[src/rtl/fetch_pkg.sv]
// Shared types and constants for the instruction fetch stage.
// Optional feature macro: FETCH_ALIGN_CHECK_EN (adds the FAULT state).
package fetch_pkg;

  localparam int unsigned PC_STEP = 4;

`ifdef FETCH_ALIGN_CHECK_EN
  typedef enum logic [2:0] {
    IDLE,
    REQ,
    WAIT,
    VALID,
    FAULT
  } fetch_state_t;
`else
  typedef enum logic [1:0] {
    IDLE,
    REQ,
    WAIT,
    VALID
  } fetch_state_t;
`endif

endpackage

[src/rtl/fetch_pc_next.sv]
// Next-PC selection: sequential step or PC-relative target.
// Optional feature macro: FETCH_ALIGN_CHECK_EN (flags unaligned targets
// instead of silently clearing the low address bits).
module fetch_pc_next
  import fetch_pkg::*;
#(
  parameter int unsigned ADDR_WIDTH = 32
) (
  input  logic [ADDR_WIDTH-1:0] pc,
  input  logic [ADDR_WIDTH-1:0] ImmExt,
  input  logic                  PCSrc,
  output logic [ADDR_WIDTH-1:0] pc_next,
`ifdef FETCH_ALIGN_CHECK_EN
  output logic                  misalign,
`endif
  output logic [ADDR_WIDTH-1:0] pc_plus4
);

  logic [ADDR_WIDTH-1:0] target;

  assign pc_plus4 = pc + ADDR_WIDTH'(PC_STEP);

  // Select the raw target; additions wrap modulo 2^ADDR_WIDTH.
  always_comb begin
    target = PCSrc ? (pc + ImmExt) : pc_plus4;
`ifdef FETCH_ALIGN_CHECK_EN
    pc_next  = target;
    misalign = |target[1:0];
`else
    pc_next  = target & ~ADDR_WIDTH'(3);
`endif
  end

endmodule

[src/rtl/fetch_unit.sv]
// Instruction fetch stage: owns the PC, runs the imem req/gnt/rvalid
// handshake and presents one registered instruction at a time.
// Optional feature macro: FETCH_ALIGN_CHECK_EN (misalign_o port, FAULT state).
module fetch_unit
  import fetch_pkg::*;
#(
  parameter int unsigned           ADDR_WIDTH  = 32,
  parameter int unsigned           INSTR_WIDTH = 32,
  parameter logic [ADDR_WIDTH-1:0] RESET_PC    = '0
) (
  input  logic                   clk_i,
  input  logic                   rst_ni,
  input  logic                   PCSrc_i,
  input  logic [ADDR_WIDTH-1:0]  ImmExt_i,
  input  logic                   stall_i,
  output logic                   imem_req_o,
  output logic [ADDR_WIDTH-1:0]  imem_addr_o,
  input  logic                   imem_gnt_i,
  input  logic                   imem_rvalid_i,
  input  logic [INSTR_WIDTH-1:0] imem_rdata_i,
  output logic [INSTR_WIDTH-1:0] instr_o,
  output logic                   instr_valid_o,
  output logic [ADDR_WIDTH-1:0]  pc_o,
`ifdef FETCH_ALIGN_CHECK_EN
  output logic                   misalign_o,
`endif
  output logic [ADDR_WIDTH-1:0]  pc_plus4_o
);

  fetch_state_t           state_q, state_d;
  logic [ADDR_WIDTH-1:0]  pc_q, pc_next;
  logic [INSTR_WIDTH-1:0] instr_q;
  logic                   pc_load, instr_load;
`ifdef FETCH_ALIGN_CHECK_EN
  logic                   next_misalign;
`endif

  fetch_pc_next #(
    .ADDR_WIDTH(ADDR_WIDTH)
  ) u_pc_next (
    .pc       (pc_q),
    .ImmExt   (ImmExt_i),
    .PCSrc    (PCSrc_i),
    .pc_next  (pc_next),
`ifdef FETCH_ALIGN_CHECK_EN
    .misalign (next_misalign),
`endif
    .pc_plus4 (pc_plus4_o)
  );

  assign imem_addr_o = pc_q;
  assign pc_o        = pc_q;
  assign instr_o     = instr_q;

  // Next-state and Moore outputs; rvalid outside WAIT is dropped.
  always_comb begin
    state_d       = state_q;
    imem_req_o    = 1'b0;
    instr_valid_o = 1'b0;
    instr_load    = 1'b0;
    pc_load       = 1'b0;
`ifdef FETCH_ALIGN_CHECK_EN
    misalign_o    = 1'b0;
`endif
    case (state_q)
      IDLE: state_d = REQ;
      REQ: begin
        imem_req_o = 1'b1;
        if (imem_gnt_i) state_d = WAIT;
      end
      WAIT: begin
        if (imem_rvalid_i) begin
          instr_load = 1'b1;
          state_d    = VALID;
        end
      end
      VALID: begin
        instr_valid_o = 1'b1;
        if (!stall_i) begin
`ifdef FETCH_ALIGN_CHECK_EN
          if (next_misalign) begin
            state_d = FAULT;
          end else begin
            pc_load = 1'b1;
            state_d = REQ;
          end
`else
          pc_load = 1'b1;
          state_d = REQ;
`endif
        end
      end
`ifdef FETCH_ALIGN_CHECK_EN
      FAULT: misalign_o = 1'b1;
`endif
      default: state_d = IDLE;
    endcase
  end

  // State register.
  always_ff @(posedge clk_i or negedge rst_ni) begin
    if (!rst_ni) state_q <= IDLE;
    else         state_q <= state_d;
  end

  // PC register, advanced only when the presented instruction is consumed.
  always_ff @(posedge clk_i or negedge rst_ni) begin
    if (!rst_ni)      pc_q <= RESET_PC;
    else if (pc_load) pc_q <= pc_next;
  end

  // Instruction register, loaded from the memory response in WAIT.
  always_ff @(posedge clk_i or negedge rst_ni) begin
    if (!rst_ni)         instr_q <= '0;
    else if (instr_load) instr_q <= imem_rdata_i;
  end

endmodule
[config.mk]
export PLATFORM = ihp-sg13g2
export DESIGN_NAME = fetch_unit
export DESIGN_NICKNAME = d
export VERILOG_FILES = /design/src/rtl/fetch_pkg.sv /design/src/rtl/fetch_pc_next.sv /design/src/rtl/fetch_unit.sv
export SDC_FILE = /design/constraint.sdc
export NUM_CORES = 1
export LEC_CHECK = 0
export BUFFER_PORTS_ARGS = -buffer_cell sg13g2_buf_2
export CAP_MARGIN = 0
export CORE_ASPECT_RATIO = 1.75
export CORE_MARGIN = 22
export CORE_UTILIZATION = 45
export CTS_BUF_LIST = sg13g2_buf_16
export CTS_CLUSTER_DIAMETER = 50
export DETAILED_ROUTE_END_ITERATION = 12
export PLACE_DENSITY_LB_ADDON = 0.12
export REMOVE_ABC_BUFFERS = 1
export SLEW_MARGIN = 20
export SYNTH_ARGS = -nofsm -noshare
export SYNTH_HDL_FRONTEND = slang
export SYNTH_SLANG_ARGS = --single-unit
[constraint.sdc]
create_clock -name clk_i -period 4 [get_ports clk_i]
set_input_delay 1 -clock clk_i [delete_from_list [all_inputs] [get_ports clk_i]]
set_output_delay 1 -clock clk_i [all_outputs]
set_load 0.01 [all_outputs]
Word level (Yosys, flattened, before mapping)
Cells that the tools add are included.
Operators by class
  add/sub/neg operators: 2
  equal/unequal tests: 6
  mux-type cells: 11
  reductions and logical operators: 2
Operators with widths (number)
  adder 32 x 3 -> 32 bit, second input constant: 1
  adder 32 bit: 1
  two-way mux 32 bit: 1
  case mux 2 bit (4 select lines): 1
  two-way mux 1 bit: 6
  two-way mux 2 bit: 3
  != test 2 bit, second input constant: 3
  == test 2 bit, second input constant: 2
  AND reduction 3 bit: 1
  == test 2 x 1 -> 1 bit, second input constant: 1
  logical NOT 2 bit: 1
Word-level totals
  bits in registers: 64
  output and inout port bits: 130
  word-level logic and storage cells: 24

Logic depth before layout (Yosys ltp)
Gate-level depths: netlist of the first run.
  word-level depth: 3
  depth in mapped cells: 16
  gate-level depth less buffers: 11

By module
Synthesis of the first run repeated with hierarchy kept, for this count alone.
Second synthesis, totals
  cell total of the unflattened synthesis: 636
  area total of the unflattened synthesis: 9815.6 sq um
By module, submodules not included
  fetch_pc_next: times used 1, cells each 457, area each 4927.7 sq um, seq. area each 0.0 sq um
  fetch_unit: times used 1, cells each 179, area each 4888.0 sq um, seq. area each 3233.3 sq um

Worst setup path before layout of the first run
No wires, ideal clock.
  path kind: register -> output
  start: register pc_q[2] (netlist: imem_addr_o[2])
  end: output port pc_plus4_o[31]
  arrival: 1.919 ns
  required time: 3.000 ns
  path slack: 1.081 ns
  cell stages (with the launch flop): 16
  cell sequence: dfrbpq_1 -> buf_16 -> and3_1 -> buf_2 -> and4_1 -> buf_8 -> and4_1 -> and2_2 -> and4_1 -> buf_2 -> nand4_1 -> buf_2 -> or2_1 -> buf_1 -> nor2_1 -> xor2_1
Between the ends
  cells in the longest elaborated chain, start to end: 1
RTL lines
  start: declaration: RTL line fetch_unit.sv:31  | logic [ADDR_WIDTH-1:0] pc_q, pc_next;
  start signal: assignment: RTL line fetch_unit.sv:109  | else if (pc_load) pc_q <= pc_next;
  adder 32 x 3 -> 32 bit: RTL line fetch_pc_next.sv:21  | assign pc_plus4 = pc + ADDR_WIDTH'(PC_STEP);
  end: declaration: RTL line fetch_unit.sv:27  | output logic [ADDR_WIDTH-1:0] pc_plus4_o
No other way between the ends.

Worst setup path in the final report of the first run
  start: register pc_q[4] (netlist: imem_addr_o[4])
  end: output port pc_plus4_o[31]
Same word-level chain as after synthesis.

==> impl_metrics.tcl, run 1 <==
set metrics [dict create \
    power_frac_clock_pct 20.9 \
    drt_pre_antenna_iters 5 \
    multiInputGateArea_sq_um 5160 \
    grt_pass1_vias 4974 \
    cts_hold_buf 0 \
    critPathMaxFanout 7 \
    synthCells 659 \
    netSwitchingPower_mw 1.31 \
    drv_slew 0 \
    insertion_delay_ps 210 \
    fin_crit_sh_pct 84.1 \
    num-fill-cells 1213 \
    p_per_area_nw_per_um2 353 \
    grt_max_degree 17 \
    total_leakage_power_nw 635 \
    cp.arrival_ps 2370 \
    grt.total_usage_pct 8.49 \
    taps 0 \
    pin_count 200 \
    vias 4932 \
    dp_cells 807 \
    finalPower_mw 4.02 \
    path_class "flop to output port" \
    diodes 0 \
    holdCritPathClass "flop to flop" \
    yosysWarnings 1 \
    drt_wl_total_um 22600 \
    startpoint_type "flop" \
    metal2_usage_pct 20.6 \
    cp-end-kind "output port" \
    io_buffers 191 \
    start_util_pct 45.6 \
    layout-drive-gt1-share_pct 26.5 \
    syn2layout_area_growth_pct 21.7 \
    drc 0 \
    cts_sinks 64 \
    grt_setup_unrepaired "no" \
    htree_levels 4 \
    setup_violations 0 \
    crit_required_ps 3000 \
    metal4_usage_pct 0.142 \
    ir_drop_mv 5.42 \
    tightest_slew_ps 506 \
    cts_max_path_buffers 2 \
    seq_area_frac_synth_pct 33.6 \
    avgSynthCellArea_sq_um 14.2 \
    p_seq_share_pct 36.3 \
    final.setup.tns_ps 0 \
    outcome "complete, but fails checks" \
    grt_pass1_wl_um 34100 \
    rows 50 \
    via_per_inst 5.99 \
    wire_per_inst_um 27.4 \
    violations "fanout limit" \
    clk_pin_slew_ps 20 \
    antenna_found_initial 0 \
    timing.fmax_mhz 297 \
    finalClockSkew_ps 7.16 \
    slew_headroom_pct 79.8 \
    die_h_um 235 \
    drv_fanout 1 \
    die_x_um 153 \
    timing.max_cap.violations 0 \
    busiest_layer "Metal2" \
    grt_util_metal3_pct 14.0 \
    root_buffer "buf_16" \
    core_area_sq_um 20500 \
    dr.first_iter.drc_count 314 \
    fin_nets 896 \
    cts_setup_buffers 0 \
    place.gp.congestion 0.606 \
    hold_viol_final 0 \
    die_area_sq_um 35900 \
    cts_tree "done" \
    netlist_area_sq_um 9340 \
    fin_crit_ps 3370 \
    swShare_pct 32.5 \
    grt_remaining_overflow 0 \
    antenna_left 0 \
    seq_area_sq_um 3140 \
    final_cells 824 \
    p_int_mw 2.71 \
    yosysUniqueCellTypes 38 \
    ys_ff_latch 64 \
    cts-resized-gates 0 \
    dp_hpwl_um 18900 \
    cts_made_buffers 17 \
    power_frac_comb_pct 42.8 \
]
==> power groups by stage <==
stage / logic, mW / registers (mW) / clock network (mW)
2_1_floorplan: 0.798 / 1.61 / 0
3_3_place_gp: 1.71 / 1.46 / 0
3_5_place_dp: 1.73 / 1.47 / 0
4_1_cts: 1.74 / 1.46 / 0.850
5_1_grt: 1.89 / 1.50 / 0.876
6_report: 1.72 / 1.46 / 0.841
==> logic make-up after synthesis <==
kind of cell,share of synthesized area [%]
xor+xnor,12.6
flops,33.6
other cells,0.0777
compound gates,12.6
buf+inv,11.1
mux,6.80
simple gates,23.2
==> final timing paths <==
check	startpoint	slack, ps	end	cells after the start
min in group asynchronous	rst_ni	1060	instr_o[17]	1
setup reg to reg	imem_addr_o[3]	1360	imem_addr_o[31]	12
setup / recovery	imem_addr_o[4]	630	pc_plus4_o[31]	10
hold / removal	instr_o[10]	310	instr_o[10]	1
hold reg to reg	instr_o[10]	310	instr_o[10]	1
max in group asynchronous	rst_ni	2240	imem_addr_o[11]	4
==> critical path, stage by stage, from the launching register on <==
cell and delay (ps):
dfrbpq_1 250, and3_1 250, and4_1 210, and4_1 170, and2_2 140, and4_1 250, nand4_1 340, or2_1 240
nor2_1 90, xor2_1 110, buf_2 100
==> synthesized netlist by cell type, drive strengths merged <==
library cell	instances	area [sq um]
a21o	12	152
a21oi	34	314
a221oi	9	131
a22oi	16	174
and2	20	187
and3	12	152
and4	8	116
buf	101	900
dfrbpq	64	3140
inv	26	142
mux2	35	635
nand2	37	272
nand2b	5	45.4
nand3	30	272
nand3b	11	140
nand4	6	65.3
nor2	55	403
nor2b	6	54.4
nor3	17	154
nor4	9	109
o21ai	45	408
or2	15	138
or3	1	12.7
or4	3	47.2
tielo	1	7.26
xnor2	52	755
xor2	29	421
==> cell usage in the layout, fill, tap and decap left out, drive strengths merged, types with 8 or more instances in the layout <==
master  count
a21o       12
nand3      30
nor3       17
or2        15
and4        8
buf       261
nand2      37
mux2       35
a221oi      9
xnor2      52
nor4        9
o21ai      45
inv        26
nor2       55
a22oi      16
and2       20
a21oi      34
nand3b     11
xor2       29
and3       12
dfrbpq     64
==> routing by layer <==
layer | routed length [um] | vias up
Metal4 | 601 | 0
Metal1 | - | 2564
Metal2 | 11300 | 2258
Metal5 | 0 | -
Metal3 | 10700 | 110
==> registers in the layout, indices dropped and copies added, names as in the netlist <==
name         cells
imem_addr_o     30
instr_o         32
state_q          2
==> per-stage QoR <==
| stage | utilization (%) | instance area [sq um] | worst slack, ps | hold slack, ps |
|---|---|---|---|---|
| 6_report | 55.4 | 11400 | 635 | 315 |
| 5_1_grt | 55.4 | 11400 | 453 | 328 |
| 4_1_cts | 55.4 | 11400 | 620 | 320 |
| 3_5_place_dp | 51.7 | 10600 | 641 | 310 |
| 3_3_place_gp | 51.7 | 10600 | 665 | 311 |
| 2_1_floorplan | - | 8480 | 1100 | 303 |
==> final cells by class <==
cell class                 count  area share (%)
timing repair buffer         244            18.6
multi-input combinational    467            45.4
clock buffer                  17            6.78
tie                            6           0.383
sequential                    64            27.6
inverter                      26            1.25
Power figures use the tool's default switching activity.
==> run 2, diff against run 1 <==
==> constraint.sdc (replaced) <==
create_clock -name clk_i -period 2.85 [get_ports clk_i]
set_input_delay 0.7125 -clock clk_i [delete_from_list [all_inputs] [get_ports clk_i]]
set_output_delay 0.7125 -clock clk_i [all_outputs]
set_load 0.01 [all_outputs]
==> impl_metrics.tcl, run 2 (synthesis results as in run 1) <==
set metrics [dict create \
    outcome "complete, but fails checks" \
    violations "fanout limit" \
    r2r_start "imem_addr_o[2]" \
    power_frac_clock_pct 20.8 \
    vias 5000 \
    antenna_found_initial 0 \
    syn2layout_area_growth_pct 22.9 \
    grt_remaining_overflow 0 \
    start_util_pct 45.6 \
    worst-r2r-setup-slack_ps 520 \
    largest_reg_flops 32 \
    die_area_sq_um 35900 \
    r2r-end "imem_addr_o[25]" \
    reg2reg_depth 13 \
    dp_hpwl_um 19400 \
    setup_violations 0 \
    fin_nets 910 \
    grt.total_usage_pct 8.74 \
    critPathMaxFanout 7 \
    root_buffer "buf_16" \
    path_cells "and3_1, and4_1, and4_1, and2_2, and4_2, nand4_1, or2_1, nor2_1, xor2_1, buf_2" \
    timing.fmax_mhz 371 \
    timing.max_cap.violations 0 \
    swShare_pct 32.6 \
    path_class "flop to output port" \
    drv_fanout 1 \
    fin_crit_sh_pct 94.6 \
    grt_pass1_wl_um 34800 \
    drc 0 \
    p_per_area_nw_per_um2 494 \
    fin_crit_ps 2700 \
    cts_tree "done" \
    slew_headroom_pct 87.8 \
    max_stage_delay_ps 230 \
    cp.arrival_ps 1980 \
    worst-path-stages 10 \
    fin_util_pct 56.0 \
    final_cell_mix "193 x buf_2, 65 x buf_1, 60 x dfrbpq_1, 53 x nor2_1, 52 x xnor2_1" \
    finalPower_mw 5.68 \
    cts_sinks 64 \
    cts_max_path_buffers 2 \
    cp_num_buf_inv 1 \
    p_int_mw 3.82 \
    fin_area_sq_um 11500 \
    antenna_left 0 \
    clk_pin_slew_ps 20 \
    holdCritPathClass "flop to flop" \
    metal2_usage_pct 21.4 \
    num-fill-cells 1191 \
    path_delay_family "simple AND/OR/NAND/NOR gates" \
    drt_pre_antenna_iters 4 \
    cp-end-kind "output port" \
    final.setup.tns_ps 0 \
    die_h_um 235 \
    total_leakage_power_nw 632 \
    pin_count 200 \
    cts_made_buffers 17 \
    drt_wl_total_um 23300 \
    busiest_layer "Metal2" \
    p_seq_share_pct 36.2 \
    tightest_slew_ps 307 \
    taps 0 \
    crit_top_cell "and4_1" \
    cp-endpoint "pc_plus4_o[31]" \
    crit_required_ps 2140 \
    startpoint_type "flop" \
    grt_pass1_vias 4993 \
    netSwitchingPower_mw 1.85 \
    htree_levels 4 \
    final_cells 838 \
    crit_path_start "imem_addr_o[4]" \
    power_frac_comb_pct 42.9 \
    cts_hold_buf 0 \
    insertion_delay_ps 220 \
    metal4_usage_pct 0.142 \
    wire_per_inst_um 27.8 \
    place.gp.congestion 0.608 \
    rows 50 \
    via_per_inst 5.97 \
    drv_slew 0 \
    dp_cells 815 \
    die_x_um 153 \
    placed_area_sq_um 10700 \
    grt_util_metal3_pct 14.3 \
    final_common_cell "buf_2" \
    hold_path_depth 1 \
    core_area_sq_um 20500 \
    layout-drive-gt1-share_pct 27.0 \
    dr.first_iter.drc_count 339 \
    hold_viol_final 0 \
    diodes 0 \
    critPathSlowestCell "and4_2" \
    io_buffers 191 \
    ir_drop_mv 5.68 \
    grt_max_degree 17 \
    finalClockSkew_ps 9.53 \
]
-- run 2: timing repair --
item / 4_1_cts / 5_1_grt
setup buffers: 0 / 6
endpoints found under the setup margin: 1 / 5
pin swaps: 1 / 4
endpoints found under the hold margin: 0 / 0
resized for setup: 0 / 6
-- run 2: area by class of cell --
class / instances / area (sq um) / area share [%]
Clock buffer: 17 / 771 / 6.71
Tie cell: 6 / 43.5 / 0.379
Timing Repair Buffer: 258 / 2220 / 19.4
Sequential cell: 64 / 3140 / 27.4
Multi-Input combinational cell: 467 / 5160 / 45.0
Inverter: 26 / 142 / 1.23
-- run 2: worst min-delay path by stage --
stage	startpoint	end	slack, ps
after floorplan	state_q[1]	state_q[0]	300
after global placement	instr_o[17]	instr_o[17]	310
after detailed placement	instr_o[17]	instr_o[17]	310
after CTS	instr_o[29]	instr_o[29]	320
after global routing	instr_o[29]	instr_o[29]	320
final	instr_o[29]	instr_o[29]	310
-- run 2: routing by layer --
| metal | wire, um | vias to the layer above | part of all wire [%] |
|---|---|---|---|
| Metal1 | - | 2601 | - |
| Metal2 | 11500 | 2270 | 50 |
| Metal3 | 11000 | 127 | 47 |
| Metal4 | 722 | 2 | 3.1 |
| Metal5 | 23 | - | 0.099 |
-- run 2: metrics by stage --
stage               hold WS (ps)  setup slack (ps)
floorplan                    303               235
global placement             309               125
detailed placement           309               113
CTS                          318              2.60
global route                 320            -0.115
finish                       314               154
-- run 2: power groups by stage --
stage / Sequential [mW] / Combinational, mW / Clock (mW)
2_1_floorplan: 2.26 / 1.12 / 0
3_3_place_gp: 2.05 / 2.42 / 0
3_5_place_dp: 2.06 / 2.45 / 0
4_1_cts: 2.06 / 2.47 / 1.20
5_1_grt: 2.11 / 2.69 / 1.24
6_report: 2.06 / 2.44 / 1.18
==> run 3, diff against run 2 <==
--- a/config.mk
+++ b/config.mk
@@ -9,7 +9,7 @@
 export CAP_MARGIN = 0
 export CORE_ASPECT_RATIO = 1.75
 export CORE_MARGIN = 22
-export CORE_UTILIZATION = 45
+export CORE_UTILIZATION = 41
 export CTS_BUF_LIST = sg13g2_buf_16
 export CTS_CLUSTER_DIAMETER = 50
 export DETAILED_ROUTE_END_ITERATION = 12
==> impl_metrics.tcl, run 3 (synthesis results as in run 1) <==
set metrics [dict create \
    outcome "complete, but fails checks" \
    violations "fanout limit" \
    fin_nets 906 \
    final_cell_mix "192 x buf_2, 62 x buf_1, 61 x dfrbpq_1, 53 x nor2_1, 52 x xnor2_1" \
    tightest_slew_ps 334 \
    syn2layout_area_growth_pct 22.6 \
    metal2_length_um 11500 \
    fin_crit_sh_pct 94.1 \
    drt_wl_total_um 23500 \
    startpoint_type "flop" \
    start_util_pct 41.8 \
    drv_fanout 1 \
    timing.fmax_mhz 373 \
    place.gp.congestion 0.580 \
    htree_levels 4 \
    layout-drive-gt1-share_pct 27.2 \
    diodes 0 \
    total_leakage_power_nw 753 \
    grt_pass1_vias 5113 \
    cts_max_path_buffers 2 \
    p_per_area_nw_per_um2 496 \
    cts_sinks 64 \
    die_area_sq_um 38500 \
    dp_hpwl_um 19500 \
    dp_cells 814 \
    hold_path_depth 1 \
    finalPower_mw 5.68 \
    final.setup.tns_ps 0 \
    final_cells 834 \
    busiest_layer "Metal2" \
    insertion_delay_ps 220 \
    pin_count 200 \
    dr_wl_metal4_um 638 \
    core_area_sq_um 22400 \
    cp.arrival_ps 1970 \
    grt_remaining_overflow 0 \
    clk_pin_slew_ps 20 \
    metal4_usage_pct 0.131 \
    die_x_um 158 \
    worst-r2r-setup-slack_ps 450 \
    slew_headroom_pct 86.7 \
    root_buffer "buf_16" \
    setup_violations 0 \
    holdCritPathClass "flop to flop" \
    antenna_found_initial 0 \
    die_h_um 244 \
    critPathMaxFanout 8 \
    num-fill-cells 1310 \
    crit_required_ps 2140 \
    ir_drop_mv 4.86 \
    largest_reg_flops 32 \
    path_class "flop to output port" \
    drc 0 \
    final_common_cell "buf_2" \
    cp-end-kind "output port" \
    wire_per_inst_um 28.2 \
    cts_tree "done" \
    wl_metal3_um 11400 \
    vias 4953 \
    drt_pre_antenna_iters 4 \
    reg2reg_depth 12 \
    grt_setup_unrepaired "no" \
    drv_slew 0 \
    dr.first_iter.drc_count 192 \
    taps 0 \
    finalClockSkew_ps 10.0 \
    antenna_left 0 \
    io_buffers 191 \
    fin_util_pct 51.2 \
    grt.total_usage_pct 8.21 \
    cts_made_buffers 17 \
    grt_pass1_wl_um 34900 \
    via_per_inst 5.94 \
    grt_util_metal3_pct 13.5 \
    hold_viol_final 0 \
    metal2_usage_pct 19.9 \
    rows 52 \
    grt_max_degree 17 \
    timing.max_cap.violations 0 \
    fin_crit_ps 2680 \
]
-- run 3: repair_timing --
item | in CTS | in global routing
setup buffers | 0 | 3
endpoints found under the setup margin | 0 | 4
gates resized for setup | 0 | 8
hold buffers | 0 | 0
-- run 3: layer usage --
metal   part of all wire, %  up-vias
Metal5                    0        -
Metal3                   48       83
Metal1                    -     2585
Metal4                  2.7        0
Metal2                   49     2285
-- run 3: worst max-delay path, stage by stage, from the launching register on --
cell and delay [ps]:
dfrbpq_2 240, and2_1 120, and4_1 190, and4_1 180, and2_2 130, and4_2 240, nand4_1 170, or2_2 200
nor2_1 80, xor2_1 110, buf_2 100
-- run 3: per-stage QoR --
step | cell area, sq um | hold WS [ps] | setup slack [ps]
3_5_place_dp | 10600 | 296 | 29.7
6_report | 11500 | 304 | 169
4_1_cts | 11400 | 303 | 22.2
5_1_grt | 11500 | 320 | 13.1
3_3_place_gp | 10600 | 301 | 55.5
2_1_floorplan | 8480 | 303 | 235
-- run 3: path summary, 6_finish.rpt --
kind,startpoint,endpoint
max,imem_addr_o[11],pc_plus4_o[31]
min,imem_addr_o[6],imem_addr_o[6]
max reg2reg,imem_addr_o[2],imem_addr_o[31]
min reg2reg,imem_addr_o[6],imem_addr_o[6]
max in group asynchronous,rst_ni,imem_addr_o[18]
min in group asynchronous,rst_ni,imem_addr_o[7]
-- run 3: layout make-up --
cell class	count	area (sq um)	area share, %
inverter	26	142	1.24
clock buffer	17	771	6.73
multi-input combinational	467	5170	45.1
timing repair buffer	254	2190	19.1
tie	6	43.5	0.380
sequential	64	3140	27.4
-- run 3: report_power, final --
group	switching [mW]	internal [mW]
clock	0.324	0.858
sequential	0.242	1.82
combinational	1.30	1.14
total	1.86	3.82
